==> src/rtl/mult_leak_pkg.sv <==
// rtl/mult_leak_pkg.sv - shared states, default parameters and helpers for the multiplier leak monitor
package mult_leak_pkg;

  typedef enum logic [1:0] {IDLE, RUN, REPORT} leakState_t;

  localparam int DEF_WIDTH  = 32;
  localparam int DEF_LAT_W  = 8;
  localparam int DEF_STAT_W = 16;

  // A copy is declared hung once its latency counter reaches this value.
  function automatic int defTimeout(input int width);
    return 2 * width + 8;
  endfunction

  function automatic logic [31:0] satInc(input logic [31:0] value, input int width);
    logic [31:0] maxVal;
    maxVal = (width >= 32) ? 32'hFFFF_FFFF : ((32'd1 << width) - 32'd1);
    return (value >= maxVal) ? value : value + 32'd1;
  endfunction

endpackage

==> src/rtl/mult_leak_if.sv <==
// rtl/mult_leak_if.sv - start, done and operand bundle shared by both multiplier copies and the monitor
interface mult_leak_if import mult_leak_pkg::*; #(
  parameter int WIDTH = DEF_WIDTH
);
  logic             start;
  logic             done_one;
  logic             done_two;
  logic [WIDTH-1:0] op_mult_one;
  logic [WIDTH-1:0] op_mcand_one;
  logic [WIDTH-1:0] op_mult_two;
  logic [WIDTH-1:0] op_mcand_two;

  modport master (
    output start, done_one, done_two,
    output op_mult_one, op_mcand_one, op_mult_two, op_mcand_two
  );

  modport slave (
    input start, done_one, done_two,
    input op_mult_one, op_mcand_one, op_mult_two, op_mcand_two
  );
endinterface

==> src/rtl/mult_leak_lat_cnt.sv <==
// rtl/mult_leak_lat_cnt.sv - per-copy start-to-done latency counter with timeout detection
module mult_leak_lat_cnt import mult_leak_pkg::*; #(
  parameter int LAT_W   = DEF_LAT_W,
  parameter int TIMEOUT = defTimeout(DEF_WIDTH)
) (
  input  logic             clk,
  input  logic             rst,
  input  logic             clear,
  input  logic             enable,
  input  logic             done,
  output logic [LAT_W-1:0] lat,
  output logic             doneFlag,
  output logic             timeoutFlag
);
  localparam logic [LAT_W-1:0] TIMEOUT_V = LAT_W'(TIMEOUT);

  logic [LAT_W-1:0] count;
  logic [LAT_W-1:0] latReg;
  logic             seen;
  logic             hitNow;

  // Outputs already reflect this cycle's done so the verdict can be taken on the same edge.
  always_comb begin
    timeoutFlag = enable && !seen && (count == TIMEOUT_V);
    hitNow      = enable && !seen && !timeoutFlag && done;
    doneFlag    = seen || hitNow;
    if (seen) begin
      lat = latReg;
    end else if (timeoutFlag) begin
      lat = TIMEOUT_V;
    end else begin
      lat = count + LAT_W'(1);
    end
  end

  always_ff @(posedge clk) begin
    if (rst || clear) begin
      count  <= '0;
      latReg <= '0;
      seen   <= 1'b0;
    end else if (enable) begin
      if (hitNow) begin
        seen   <= 1'b1;
        latReg <= count + LAT_W'(1);
      end else if (!seen && !timeoutFlag) begin
        count <= count + LAT_W'(1);
      end
    end
  end

endmodule

==> src/rtl/mult_leak_monitor.sv <==
// rtl/mult_leak_monitor.sv - per-trial latency compare of two multiplier copies with leak statistics
// Optional operand/latency capture of the first leaking trial: LEAK_CAPTURE_EN.
module mult_leak_monitor import mult_leak_pkg::*; #(
  parameter int WIDTH   = DEF_WIDTH,
  parameter int LAT_W   = DEF_LAT_W,
  parameter int TIMEOUT = defTimeout(WIDTH),
  parameter int STAT_W  = DEF_STAT_W
) (
  input  logic              clk,
  input  logic              rst,
  mult_leak_if.slave        mul,
  output logic              busy,
  output logic              result_valid,
  output logic              leak,
  output logic              hang,
  output logic [LAT_W-1:0]  lat_one,
  output logic [LAT_W-1:0]  lat_two,
  output logic [STAT_W-1:0] trial_count,
  output logic [STAT_W-1:0] leak_count,
  output logic              sticky_leak
`ifdef LEAK_CAPTURE_EN
  ,
  output logic              cap_valid,
  output logic [WIDTH-1:0]  cap_mult_one,
  output logic [WIDTH-1:0]  cap_mcand_one,
  output logic [WIDTH-1:0]  cap_mult_two,
  output logic [WIDTH-1:0]  cap_mcand_two,
  output logic [LAT_W-1:0]  cap_lat_one,
  output logic [LAT_W-1:0]  cap_lat_two
`endif
);

  leakState_t       state, stateNext;
  logic             acceptStart, goReport, runEn;
  logic [LAT_W-1:0] latOne, latTwo;
  logic             doneOne, doneTwo, toOne, toTwo;
  logic             hangNow, leakNow;

  assign runEn        = (state == RUN);
  assign busy         = (state != IDLE);
  assign result_valid = (state == REPORT);
  assign hangNow      = toOne || toTwo;
  assign leakNow      = (latOne != latTwo) || hangNow;

  mult_leak_lat_cnt #(.LAT_W(LAT_W), .TIMEOUT(TIMEOUT)) u_cnt_one (
    .clk(clk), .rst(rst), .clear(acceptStart), .enable(runEn), .done(mul.done_one),
    .lat(latOne), .doneFlag(doneOne), .timeoutFlag(toOne)
  );

  mult_leak_lat_cnt #(.LAT_W(LAT_W), .TIMEOUT(TIMEOUT)) u_cnt_two (
    .clk(clk), .rst(rst), .clear(acceptStart), .enable(runEn), .done(mul.done_two),
    .lat(latTwo), .doneFlag(doneTwo), .timeoutFlag(toTwo)
  );

  always_ff @(posedge clk) begin
    if (rst) state <= IDLE;
    else     state <= stateNext;
  end

  always_comb begin
    stateNext   = state;
    acceptStart = 1'b0;
    goReport    = 1'b0;
    case (state)
      IDLE: begin
        if (mul.start) begin
          acceptStart = 1'b1;
          stateNext   = RUN;
        end
      end
      RUN: begin
        if ((doneOne && doneTwo) || hangNow) begin
          goReport  = 1'b1;
          stateNext = REPORT;
        end
      end
      REPORT:  stateNext = IDLE;
      default: stateNext = IDLE;
    endcase
  end

  // Verdict and statistics land on the RUN->REPORT edge so they are valid with result_valid.
  always_ff @(posedge clk) begin
    if (rst) begin
      leak        <= 1'b0;
      hang        <= 1'b0;
      lat_one     <= '0;
      lat_two     <= '0;
      trial_count <= '0;
      leak_count  <= '0;
      sticky_leak <= 1'b0;
    end else if (goReport) begin
      leak        <= leakNow;
      hang        <= hangNow;
      lat_one     <= latOne;
      lat_two     <= latTwo;
      trial_count <= STAT_W'(satInc(32'(trial_count), STAT_W));
      if (leakNow) begin
        leak_count <= STAT_W'(satInc(32'(leak_count), STAT_W));
      end
      sticky_leak <= sticky_leak || leakNow;
    end
  end

`ifdef LEAK_CAPTURE_EN
  logic [WIDTH-1:0] sMultOne, sMcandOne, sMultTwo, sMcandTwo;

  always_ff @(posedge clk) begin
    if (rst) begin
      sMultOne      <= '0;
      sMcandOne     <= '0;
      sMultTwo      <= '0;
      sMcandTwo     <= '0;
      cap_valid     <= 1'b0;
      cap_mult_one  <= '0;
      cap_mcand_one <= '0;
      cap_mult_two  <= '0;
      cap_mcand_two <= '0;
      cap_lat_one   <= '0;
      cap_lat_two   <= '0;
    end else begin
      if (acceptStart) begin
        sMultOne  <= mul.op_mult_one;
        sMcandOne <= mul.op_mcand_one;
        sMultTwo  <= mul.op_mult_two;
        sMcandTwo <= mul.op_mcand_two;
      end
      if (goReport && leakNow && !cap_valid) begin
        cap_valid     <= 1'b1;
        cap_mult_one  <= sMultOne;
        cap_mcand_one <= sMcandOne;
        cap_mult_two  <= sMultTwo;
        cap_mcand_two <= sMcandTwo;
        cap_lat_one   <= latOne;
        cap_lat_two   <= latTwo;
      end
    end
  end
`endif

endmodule
==> src/flat_wrapper.sv <==
// flat-port wrapper written by rule: the top's interface ports become plain ports
module mult_leak_monitor_flat import mult_leak_pkg::*;
#(
  parameter int WIDTH   = DEF_WIDTH,
  parameter int LAT_W   = DEF_LAT_W,
  parameter int TIMEOUT = defTimeout(WIDTH),
  parameter int STAT_W  = DEF_STAT_W
)
  (clk, rst, busy, result_valid, leak, hang, lat_one, lat_two, trial_count, leak_count, sticky_leak, mul_start, mul_done_one, mul_done_two, mul_op_mult_one, mul_op_mcand_one, mul_op_mult_two, mul_op_mcand_two);
  mult_leak_if #(.WIDTH(WIDTH)) mul_i ();
  input  logic clk;
  input  logic rst;
  output logic busy;
  output logic result_valid;
  output logic leak;
  output logic hang;
  output logic [LAT_W-1:0] lat_one;
  output logic [LAT_W-1:0] lat_two;
  output logic [STAT_W-1:0] trial_count;
  output logic [STAT_W-1:0] leak_count;
  output logic sticky_leak;
  input wire logic [$bits(mul_i.start)-1:0] mul_start;
  input wire logic [$bits(mul_i.done_one)-1:0] mul_done_one;
  input wire logic [$bits(mul_i.done_two)-1:0] mul_done_two;
  input wire logic [$bits(mul_i.op_mult_one)-1:0] mul_op_mult_one;
  input wire logic [$bits(mul_i.op_mcand_one)-1:0] mul_op_mcand_one;
  input wire logic [$bits(mul_i.op_mult_two)-1:0] mul_op_mult_two;
  input wire logic [$bits(mul_i.op_mcand_two)-1:0] mul_op_mcand_two;
  assign mul_i.start = mul_start;
  assign mul_i.done_one = mul_done_one;
  assign mul_i.done_two = mul_done_two;
  assign mul_i.op_mult_one = mul_op_mult_one;
  assign mul_i.op_mcand_one = mul_op_mcand_one;
  assign mul_i.op_mult_two = mul_op_mult_two;
  assign mul_i.op_mcand_two = mul_op_mcand_two;
  mult_leak_monitor #(.WIDTH(WIDTH), .LAT_W(LAT_W), .TIMEOUT(TIMEOUT), .STAT_W(STAT_W)) u_core (.clk(clk), .rst(rst), .mul(mul_i), .busy(busy), .result_valid(result_valid), .leak(leak), .hang(hang), .lat_one(lat_one), .lat_two(lat_two), .trial_count(trial_count), .leak_count(leak_count), .sticky_leak(sticky_leak));
endmodule
==> config.mk <==
export PLATFORM = asap7
export DESIGN_NAME = mult_leak_monitor_flat
export DESIGN_NICKNAME = d
export VERILOG_FILES = /design/src/rtl/mult_leak_pkg.sv /design/src/rtl/mult_leak_if.sv /design/src/rtl/mult_leak_lat_cnt.sv /design/src/rtl/mult_leak_monitor.sv /design/src/flat_wrapper.sv
export SDC_FILE = /design/constraint.sdc
export NUM_CORES = 1
export LEC_CHECK = 0
export BUFFER_PORTS_ARGS = -buffer_cell BUFx2_ASAP7_75t_R
export CAP_MARGIN = 40
export CORE_ASPECT_RATIO = 1.2
export CORE_UTILIZATION = 46
export CORNER = TC
export DETAILED_ROUTE_END_ITERATION = 8
export PLACE_DENSITY = 0.78
export SYNTH_ARGS = -nofsm -noshare
export SYNTH_HDL_FRONTEND = slang
export SYNTH_SLANG_ARGS = --single-unit
==> constraint.sdc <==
# times in ps, capacitances in fF
create_clock -name clk -period 380 [get_ports clk]
set_input_delay 38 -clock clk [delete_from_list [all_inputs] [get_ports clk]]
set_output_delay 38 -clock clk [all_outputs]
set_load 3 [all_outputs]
---- Yosys cells after proc, flatten, opt, wreduce, memory -nomap -nowiden ----
Cells that the tools add are included.
storage, ports and cells
  logic and storage cells ................. 73
  input bits .............................. 133
  flip-flop bits (word level) ............. 87
cells by class
  equal/unequal tests ..................... 7
  reduce and logical (&&, ||, !) cells .... 31
  bitwise operators ....................... 4
  mux-type cells .......................... 11
  magnitude comparators ................... 2
  add/sub/neg operators ................... 4
operators with widths
  cell                   number
  $add 16x1->16 const B  2
  $ge 16x16->1 const B   2
  $mux 8                 4
  $add 8x1->8 const B    2
  $eq 8x7->1 const B     2
  $logic_and 1x1->1      11
  $reduce_and 3->1       3
  $ne 8x8->1             1
  $reduce_and 2->1       4
  $logic_or 1x1->1       7
  $logic_not 1->1        4
  $mux 1                 4
  $mux 2                 2
  $not 1->1              4
  $pmux 2 s2             1
  $eq 2x1->1 const B     1
  $eq 2x2->1 const B     1
  $logic_not 2->1        1
  $ne 2x1->1 const B     1
  $ne 2x2->1 const B     1
  $reduce_bool 2->1      1

---- Depth between registers and ports, before layout ----
Gate-level depths: netlist (run 1).
  depth in word-level cells ............... 12
  mapped depth ............................ 11

---- Hierarchy ----
A second synthesis (run 1) with hierarchy kept.
unflattened totals
  cells, all modules ...................... 529
  area total of the unflattened synthesis .. 67.651 um^2
by module, submodules not included
  module             area each (um^2)  cells an instance  instances  seq. area each (um^2)
  mult_leak_monitor  37.354            295                1          15.455
  mult_leak_lat_cnt  15.149            117                2          4.957

---- Worst setup path before layout (run 1) ----
No wires, ideal clock.
  path type ............................... register to register
  start ................................... reg u_core.u_cnt_one.count[2]
  end ..................................... reg u_core.leak_count[6]
  required time ........................... 359.8 ps
  arrival ................................. 375.0 ps
  stages on the path, launching flop included .. 11
  setup slack ............................. -15.2 ps
  cells stage by stage .................... DFFHQNx1 OR5x1 BUFx3 OR5x1 OA211x2 XNOR2x1 NAND2x2 OA31x2 BUFx12f AO21x1 AND3x2
on the way
  cells in the longest elaborated chain, start to end .. 11
ends and longest elaborated chain
  item                                                  line                     source
  start: declaration                                    mult_leak_lat_cnt.sv:17  logic [LAT_W-1:0] count;
  start signal: assignment                              mult_leak_lat_cnt.sv:46  count <= count + LAT_W'(1);
  branches (longest 10 deep; another with $add 8x1->8)  n/a
  $reduce_and 3->1 (no line) *                          n/a
  end signal: assignment                                mult_leak_monitor.sv:99  leak_count <= STAT_W'(satInc(32'(leak_count), STAT_W));
  end: declaration                                      mult_leak_monitor.sv:19  output logic [STAT_W-1:0] leak_count,
Mark *: on every way between the ends.
A chain may end at the register's enable or synchronous reset.

---- Final worst setup path (run 1) ----
  start ................................... reg u_core.u_cnt_one.count[1]
  end ..................................... reg u_core.leak_count[11]
Same word-level chain as after synthesis.

==> flow_metrics.env, run 1 <==
export IMPL_outcome="finished with violations"
export IMPL_violations="setup timing"
export IMPL_syn_cell_area_um2=66.3
export IMPL_rsz0062_at_grt="true"
export IMPL_wl_m4_um=132
export IMPL_synth_net_count=655
export IMPL_path_class="flop to flop"
export IMPL_register_area_um2=25.4
export IMPL_worst_pin_slew_ps=160
export IMPL_vias=4857
export IMPL_cpPeakStageDelay_ps=69
export IMPL_m2Wirelength_um=458
export IMPL_placed_cell_area_um2=76.5
export IMPL_ys_async_sr_fraction_pct=0
export IMPL_synth_seq_cells=87
export IMPL_p_int_mw=0.395
export IMPL_gp_congestion=0.544
export IMPL_setup_viol=16
export IMPL_synthXorXnorAreaFrac_pct=7.52
export IMPL_grt_pass1_wl_um=2040
export IMPL_use_m4_pct=2.64
export IMPL_antenna_cells=0
export IMPL_clk_latency_ps=65
export IMPL_cp_max_fo=7
export IMPL_yosysTopAreaCell="DFFHQNx1"
export IMPL_syn_to_final_growth_pct=20.9
export IMPL_detail_route_vias_per_cell=6.54
export IMPL_core_um2=141
export IMPL_final_area_um2=80.2
export IMPL_yosys_most_used_dff="DFFHQNx1"
export IMPL_ys_seq_area_share_pct=38.2
export IMPL_wl_um=1270
export IMPL_overflow=0
export IMPL_drt_initial_drc_count=88
export IMPL_port_buffers=57
export IMPL_die_h_um=15.2
export IMPL_seqPwrFrac_pct=52.6
export IMPL_ctsRootBufferMaster="BUFx4"
export IMPL_initial_core_util_pct=46.9
export IMPL_fin_crit_sh_pct=103
export IMPL_p_leak_nw=87.1
export IMPL_mostFrequentLayoutCells="87 x DFFHQNx1, 76 x BUFx3, 74 x INVx1"
export IMPL_grt_usage_pct=7.95
export IMPL_ir_drop_uv=3340
export IMPL_synth_simple_area_share_pct=27.8
export IMPL_wl_per_cell_um=1.70
export IMPL_hold_violations=0
export IMPL_grtUsagem3_pct=16.6
export IMPL_hp_start="mul_start"
export IMPL_grt_pass1_vias=4609
export IMPL_synthAdderAreaFrac_pct=0
export IMPL_drive_gt1_share_pct=44.5
export IMPL_drv_slew=0
export IMPL_clk_pin_slew_worst_paths_ps=27
export IMPL_cp_arrival_ps=454
export IMPL_fmax_mhz=2550
export IMPL_startpoint_type="flop"
export IMPL_die_x_um=13.0
export IMPL_dieArea_um2=196
export IMPL_grt_max_degree=28
export IMPL_final_common_cell="DFFHQNx1"
export IMPL_rr_startpoint="u_core.u_cnt_one.count[1]"
export IMPL_dp_hpwl_um=967
export IMPL_nFillCells=703
export IMPL_crit_path_start="u_core.u_cnt_one.count[1]"
export IMPL_io_pin_count=186
export IMPL_cts_tree="built"
export IMPL_grt_busiest_layer="M2"
export IMPL_syn_avg_cell_area_um2=0.127
export IMPL_synth_area_top_cells="DFFHQNx1 38%, NAND2x1 7.4%, OA211x2 7.0%"
export IMPL_drv_cap=0
export IMPL_instances_no_fill=743
export IMPL_p_sw_mw=0.133
export IMPL_cp_end_kind="flop"
export IMPL_cts_sinks=87
export IMPL_clock_skew_ps=4.39
export IMPL_place_inst=711
export IMPL_p_sw_share_pct=25.2
export IMPL_p_per_area_nw_per_um2=6580
export IMPL_ant_nets=0
export IMPL_cts_made_buffers=9
export IMPL_min_period_ps=392
export IMPL_drcViolationCount=0
export IMPL_synth_top_area_share_pct=38.2
export IMPL_synth_comb_area_leader="simple AND/OR/NAND/NOR gates"
export IMPL_cpMaxStageDelayCell="DFFHQNx1"
export IMPL_max_slew_margin_rel_pct=49.9
export IMPL_timing_final_ws_setup_ps=-11.6
export IMPL_globalRoutem2Util_pct=16.6
export IMPL_clockPowerShare_pct=35.3
export IMPL_synth_compound_area_share_pct=17.2
export IMPL_final_net_count=775
export IMPL_routed_wl_m3_um=639
export IMPL_ys_types=38
export IMPL_hp_class="input port to flop"
export IMPL_cpMostUsedCell="AO21x1"
export IMPL_cts_max_path_buffers=2
export IMPL_path_cells="BUFx3 > OR3x1 > AND2x2 > AO21x1 > XOR2x2 > OR5x1 > OR3x2 > AO21x1 > OA211x2"
export IMPL_synth_warnings=1
export IMPL_first_pass_iters=4
export IMPL_htree_levels=3
export IMPL_r2r_slack_ps=-12
export IMPL_critical_path_required_ps=442
export IMPL_multi_input_area_um2=35.3
export IMPL_num_rows=48
export IMPL_syn_inst=522
export IMPL_combPwrFrac_pct=12.0
-- path summary, 6_finish.rpt --
| kind | to | cells past startpoint |
|---|---|---|
| max reg2reg | u_core.leak_count[11] | 9 |
| min reg2reg | u_core.leak_count[8] | 1 |
| max | u_core.leak_count[11] | 9 |
| min | u_core.state[0] | 4 |
-- power by group through the flow --
stage	registers (mW)	clock network, mW	logic (mW)
after global placement	0.289	0	0.0565
after floorplan	0.290	0	0.0468
after detailed placement	0.290	0	0.0573
final	0.278	0.186	0.0636
after global routing	0.278	0.195	0.0660
after CTS	0.278	0.188	0.0625
-- critical path, delay by kind of cell, from the launching register on --
family / cells / cell delay [ps]
buf+inv: 1 / 28
flops: 1 / 69
compound gates: 3 / 85
simple gates: 4 / 176
xor+xnor: 1 / 28
-- layout make-up --
type | count | area share, %
clock buffer | 13 | 2.18
inverter | 75 | 4.11
sequential | 87 | 31.6
timing repair buffer | 138 | 14.2
tap | 96 | 3.49
clock inverter | 3 | 0.309
multi-input combinational | 331 | 44.1
-- synthesized netlist by cell type, types with 11 or more instances --
master	instances
AND2x2	27
AND3x1	31
OR2x2	16
INVx1	74
OA211x2	40
NOR2x1	14
XOR2x2	12
XNOR2x2	18
DFFHQNx1	87
AO21x1	28
OAI21x1	11
OR3x1	18
NAND2x1	56
BUFx2	20
-- flip-flops by register name, indices dropped and copies added (netlist names) --
signal                   cells
u_core.u_cnt_two.seen        1
u_core.lat_one               8
u_core.u_cnt_one.seen        1
u_core.leak_count           16
u_core.u_cnt_two.count       8
u_core.hang                  1
u_core.sticky_leak           1
u_core.u_cnt_one.latReg      8
u_core.lat_two               8
u_core.u_cnt_one.count       8
u_core.trial_count          16
u_core.u_cnt_two.latReg      8
u_core.leak                  1
u_core.state                 2
-- repair_timing --
action,in CTS,in global routing
pin swaps,11,7
gates cloned,2,0
endpoints found under the hold margin,2,0
hold buffers,2,0
setup buffers,9,3
endpoints found under the setup margin,16,19
gates resized for setup,1,2
-- logic make-up (layout without fill, tap and decap cells) --
logic type	Yosys count	in the layout
buffers and inverters	106	229
and+or+nand+nor	199	200
AOI/OAI and AO/OA	99	100
DFF	87	87
xor gates and xnor gates	31	31
-- stage by stage --
stage / utilization [%] / TNS (ps) / setup slack (ps) / hold WS, ps / power, mW
global placement: 54.1 / -86.9 / -14.6 / 55.9 / 0.346
floorplan: - / -74.3 / -14.6 / 49.3 / 0.337
finish: 56.7 / -71.3 / -11.6 / 9.83 / 0.528
CTS: 56.5 / -69.2 / -9.51 / 6.47 / 0.528
detailed placement: 54.1 / -162 / -19.8 / 57.1 / 0.347
global route: 56.7 / -192 / -17.3 / 5.24 / 0.539
-- metal layers --
| layer | part of all wire, % | vias up |
|---|---|---|
| M1 | - | 1985 |
| M3 | 50 | 247 |
| M6 | 0 | 0 |
| M5 | 2.8 | 0 |
| M7 | 0 | - |
| M4 | 10 | 37 |
| M2 | 36 | 2588 |
Power figures use the tool's default switching activity.
==> inputs of run 2 (changes only) <==
- CORE_UTILIZATION: 46 -> 48
- CTS_BUF_LIST: default -> BUFx8_ASAP7_75t_R
- PLACE_DENSITY: 0.78 -> 0.81
==> flow_metrics.env, run 2 (synthesis gave the netlist of run 1 again) <==
export IMPL_dr_max_layer_used="M5"
export IMPL_cp_arrival_ps=433
export IMPL_wl_m4_um=123
export IMPL_setup_tns_ps=-40.7
export IMPL_gp_congestion=0.567
export IMPL_die_h_um=14.9
export IMPL_mostFrequentLayoutCells="87 x DFFHQNx1, 74 x INVx1, 74 x BUFx3"
export IMPL_nFillCells=660
export IMPL_vias=4913
export IMPL_cts_max_path_buffers=2
export IMPL_multi_input_area_um2=35.5
export IMPL_core_um2=136
export IMPL_grt_usage_pct=8.46
export IMPL_path_class="flop to flop"
export IMPL_place_inst=706
export IMPL_fmax_mhz=2560
export IMPL_syn_to_final_growth_pct=21.9
export IMPL_num_rows=47
export IMPL_clk_pin_slew_worst_paths_ps=19
export IMPL_top_regs="u_core.leak_count x16, u_core.trial_count x16"
export IMPL_grt_pass1_wl_um=2140
export IMPL_min_period_ps=390
export IMPL_cp_end_kind="flop"
export IMPL_detail_route_vias_per_cell=6.63
export IMPL_setup_viol=10
export IMPL_io_pin_count=186
export IMPL_dp_hpwl_um=963
export IMPL_drv_slew=0
export IMPL_critical_path_required_ps=423
export IMPL_ant_nets=0
export IMPL_routed_wl_m3_um=686
export IMPL_fin_crit_sh_pct=103
export IMPL_die_x_um=12.7
export IMPL_initial_core_util_pct=48.9
export IMPL_first_pass_iters=4
export IMPL_grt_pass1_vias=4715
export IMPL_clk_latency_ps=55
export IMPL_rsz0062_at_grt="true"
export IMPL_clock_skew_ps=4.07
export IMPL_r2r_slack_ps=-10
export IMPL_cp_max_fo=7
export IMPL_final_area_um2=80.9
export IMPL_p_per_area_nw_per_um2=6810
export IMPL_m2Wirelength_um=465
export IMPL_drcViolationCount=0
export IMPL_register_area_um2=25.4
export IMPL_cts_sinks=87
export IMPL_cts_tree="built"
export IMPL_antenna_cells=0
export IMPL_drive_gt1_share_pct=44.8
export IMPL_dieArea_um2=189
export IMPL_overflow=0
export IMPL_placed_cell_area_um2=76.1
export IMPL_ir_drop_uv=4440
export IMPL_drv_cap=0
export IMPL_drt_initial_drc_count=112
export IMPL_hold_violations=0
export IMPL_max_slew_margin_rel_pct=37.9
export IMPL_p_leak_nw=88.5
export IMPL_port_buffers=57
export IMPL_hp_class="input port to flop"
export IMPL_htree_levels=3
export IMPL_ctsRootBufferMaster="BUFx8"
export IMPL_wl_um=1310
export IMPL_startpoint_type="flop"
export IMPL_cts_made_buffers=9
export IMPL_cts_hold_buf=0
export IMPL_violations="setup timing"
export IMPL_grt_max_degree=33
export IMPL_worst_pin_slew_ps=199
export IMPL_place_ws_ps=-18.4
export IMPL_final_net_count=775
export IMPL_outcome="finished with violations"
export IMPL_final_common_cell="DFFHQNx1"
export IMPL_instances_no_fill=741
export IMPL_wl_per_cell_um=1.76
export IMPL_timing_final_ws_setup_ps=-10.4
==> run 2: cell count changes in the layout (fill, tap and decap cells not counted), sizes merged <==
cell / previous run / this run
INV: 78 / 81
BUF: 151 / 149
OR3: 20 / 19
==> run 2: per-layer routing <==
metal,GRT usage (%),vias up
M7,0,-
M3,18.0,256
M1,-,1982
M2,18.1,2636
M6,0,0
M5,2.18,0
M4,2.57,39
==> run 2: layout make-up <==
cell class                 count  area share (%)
inverter                      75            4.07
clock buffer                  10            2.16
sequential                    87            31.4
clock inverter                 6           0.667
timing repair buffer         139            14.5
multi-input combinational    330            43.9
tap                           94            3.39
==> run 2: worst paths after layout <==
check	from	end	cells after the start
setup reg to reg	u_core.leak_count[2]	u_core.leak_count[5]	9
hold reg to reg	u_core.leak_count[8]	u_core.leak_count[8]	1
hold / removal	rst	u_core.state[0]	2
setup / recovery	u_core.leak_count[2]	u_core.leak_count[5]	9
==> run 2: stage by stage <==
step,power [mW],util [%],hold WS [ps]
5_1_grt,0.562,59.6,8.41
3_3_place_gp,0.344,56.1,55.8
6_report,0.551,59.6,9.25
4_1_cts,0.549,59.1,8.57
3_5_place_dp,0.345,56.1,56.7
2_1_floorplan,0.337,-,49.3
==> run 2: power by group <==
part	internal, mW	switching, mW
Clock	0.0977	0.105
Combinational	0.0324	0.0357
Sequential	0.276	0.00281
==> run 2: worst max-delay path, stage by stage (launching register included) <==
cell      delay [ps]
DFFHQNx1          55
OR5x1             54
OR4x1             39
OR5x1             45
OR2x2             27
OA211x2           41
OA31x2            47
BUFx6f            28
NAND2x1           10
AND3x2            29
==> run 2: timing repair <==
action                                  in CTS  in global routing
gates cloned                                 1                  0
pin swaps                                   11                 14
setup buffers                               14                  4
endpoints found under the setup margin      15                 20
resized for setup                            3                  5
==> inputs of run 3 (changes only) <==
==> constraint.sdc (replaced) <==
# times in ps, capacitances in fF
create_clock -name clk -period 380 [get_ports clk]
set_input_delay 57 -clock clk [delete_from_list [all_inputs] [get_ports clk]]
set_output_delay 57 -clock clk [all_outputs]
set_load 3 [all_outputs]
==> flow_metrics.env, run 3 (synthesis gave the netlist of run 1 again) <==
export IMPL_drt_initial_drc_count=87
export IMPL_io_pin_count=186
export IMPL_final_net_count=779
export IMPL_startpoint_type="flop"
export IMPL_grt_pass1_vias=4617
export IMPL_cts_made_buffers=9
export IMPL_clk_pin_slew_worst_paths_ps=21
export IMPL_cp_num_buf_inv=1
export IMPL_outcome="finished with violations"
export IMPL_r2r_cells=9
export IMPL_max_slew_margin_rel_pct=57.0
export IMPL_violations="setup timing"
export IMPL_total_power_mw=0.547
export IMPL_drive_gt1_share_pct=45.0
export IMPL_crit_path_start="u_core.u_cnt_one.count[0]"
export IMPL_ctsRootBufferMaster="BUFx8"
export IMPL_cp_max_fo=8
export IMPL_cts_max_path_buffers=2
export IMPL_detail_route_vias_per_cell=6.49
export IMPL_p_leak_nw=89.3
export IMPL_htree_levels=3
export IMPL_clk_latency_ps=56
export IMPL_initial_core_util_pct=48.9
export IMPL_cts_sinks=87
export IMPL_final_common_cell="DFFHQNx1"
export IMPL_overflow=0
export IMPL_fin_util_pct=59.7
export IMPL_wl_per_cell_um=1.71
export IMPL_port_buffers=57
export IMPL_min_period_ps=393
export IMPL_grt_usage_pct=8.07
export IMPL_gp_congestion=0.572
export IMPL_cts_hold_buf=0
export IMPL_top_regs="u_core.leak_count x16, u_core.trial_count x16"
export IMPL_crit_family="simple AND/OR/NAND/NOR gates"
export IMPL_drv_cap=0
export IMPL_critical_path_required_ps=421
export IMPL_ant_nets=0
export IMPL_cp_arrival_ps=434
export IMPL_mostFrequentLayoutCells="87 x DFFHQNx1, 81 x BUFx3, 74 x INVx1"
export IMPL_dp_hpwl_um=957
export IMPL_crit_cells=9
export IMPL_ir_drop_uv=3740
export IMPL_antenna_cells=0
export IMPL_grt_max_degree=20
export IMPL_place_inst=707
export IMPL_crit_end="u_core.leak_count[6]"
export IMPL_cts_tree="built"
export IMPL_r2r_end="u_core.leak_count[6]"
export IMPL_clock_skew_ps=4.69
export IMPL_drv_slew=0
export IMPL_fin_crit_sh_pct=103
export IMPL_rr_startpoint="u_core.u_cnt_one.count[0]"
export IMPL_num_rows=47
export IMPL_dieArea_um2=189
export IMPL_cp_end_kind="flop"
export IMPL_whs_ps=27.4
export IMPL_wl_um=1270
export IMPL_cpPeakStageDelay_ps=63
export IMPL_core_um2=136
export IMPL_p_per_area_nw_per_um2=6750
export IMPL_instances_no_fill=745
export IMPL_timing_final_ws_setup_ps=-12.8
export IMPL_drcViolationCount=0
export IMPL_path_class="flop to flop"
export IMPL_die_x_um=12.7
export IMPL_path_cells="OR5x1 > OR5x1 > OA211x2 > XNOR2x1 > NAND2x2 > OA31x2 > BUFx6f > AO21x1 > AND3x2"
export IMPL_r2r_slack_ps=-13
export IMPL_hp_start="rst"
export IMPL_first_pass_iters=4
export IMPL_die_h_um=14.9
export IMPL_setup_viol=12
export IMPL_cpMostUsedCell="OR5x1"
export IMPL_cpMaxStageDelayCell="DFFHQNx1"
export IMPL_grt_pass1_wl_um=2060
export IMPL_vias=4837
export IMPL_syn_to_final_growth_pct=22.2
export IMPL_worst_pin_slew_ps=138
export IMPL_hp_class="input port to flop"
export IMPL_fmax_mhz=2550
export IMPL_hold_violations=0
export IMPL_rsz0062_at_grt="true"
-- run 3: per-stage QoR --
stage               setup TNS, ps  worst slack, ps  cell area, µm²
floorplan                   -74.3            -14.6            66.5
global placement            -83.7            -16.6            76.2
detailed placement           -130            -17.9            76.2
CTS                         -38.2            -8.03            80.3
global route                 -261            -22.3            81.0
finish                      -89.8            -12.8            81.0
-- run 3: area by class of cell --
class                      count  area, µm²
clock buffer                  10       1.75
clock inverter                 6      0.539
fill                         666       54.6
inverter                      75       3.30
multi-input combinational    329       35.2
sequential                    87       25.4
tap                           94       2.74
timing repair buffer         144       12.1
-- run 3: routing by layer --
metal	GRT usage [%]	vias up	routed length, µm
M4	2.45	31	111
M5	1.63	0	22
M3	17.6	224	678
M7	0	-	0
M2	17.2	2595	459
M1	-	1987	-
M6	0	0	0
-- run 3: how the worst min path moves through the flow --
| stage | to | slack, ps | cells past startpoint |
|---|---|---|---|
| detailed placement | u_core.leak_count[8] | 58 | 1 |
| finish | u_core.trial_count[12] | 27 | 2 |
| CTS | u_core.trial_count[15] | 29 | 2 |
| floorplan | u_core.leak_count[8] | 54 | 1 |
| global placement | u_core.leak_count[8] | 56 | 1 |
| global route | u_core.trial_count[15] | 29 | 2 |
-- run 3: what timing repair did --
action	CTS	global route
pin swaps	16	11
endpoints found under the setup margin	14	23
setup buffers	18	4
resized for setup	5	5
-- run 3: power breakdown --
part	internal (mW)	switching [mW]	total, mW
combinational	0.0328	0.0349	0.0678
clock	0.0975	0.102	0.200
sequential	0.277	0.00273	0.279
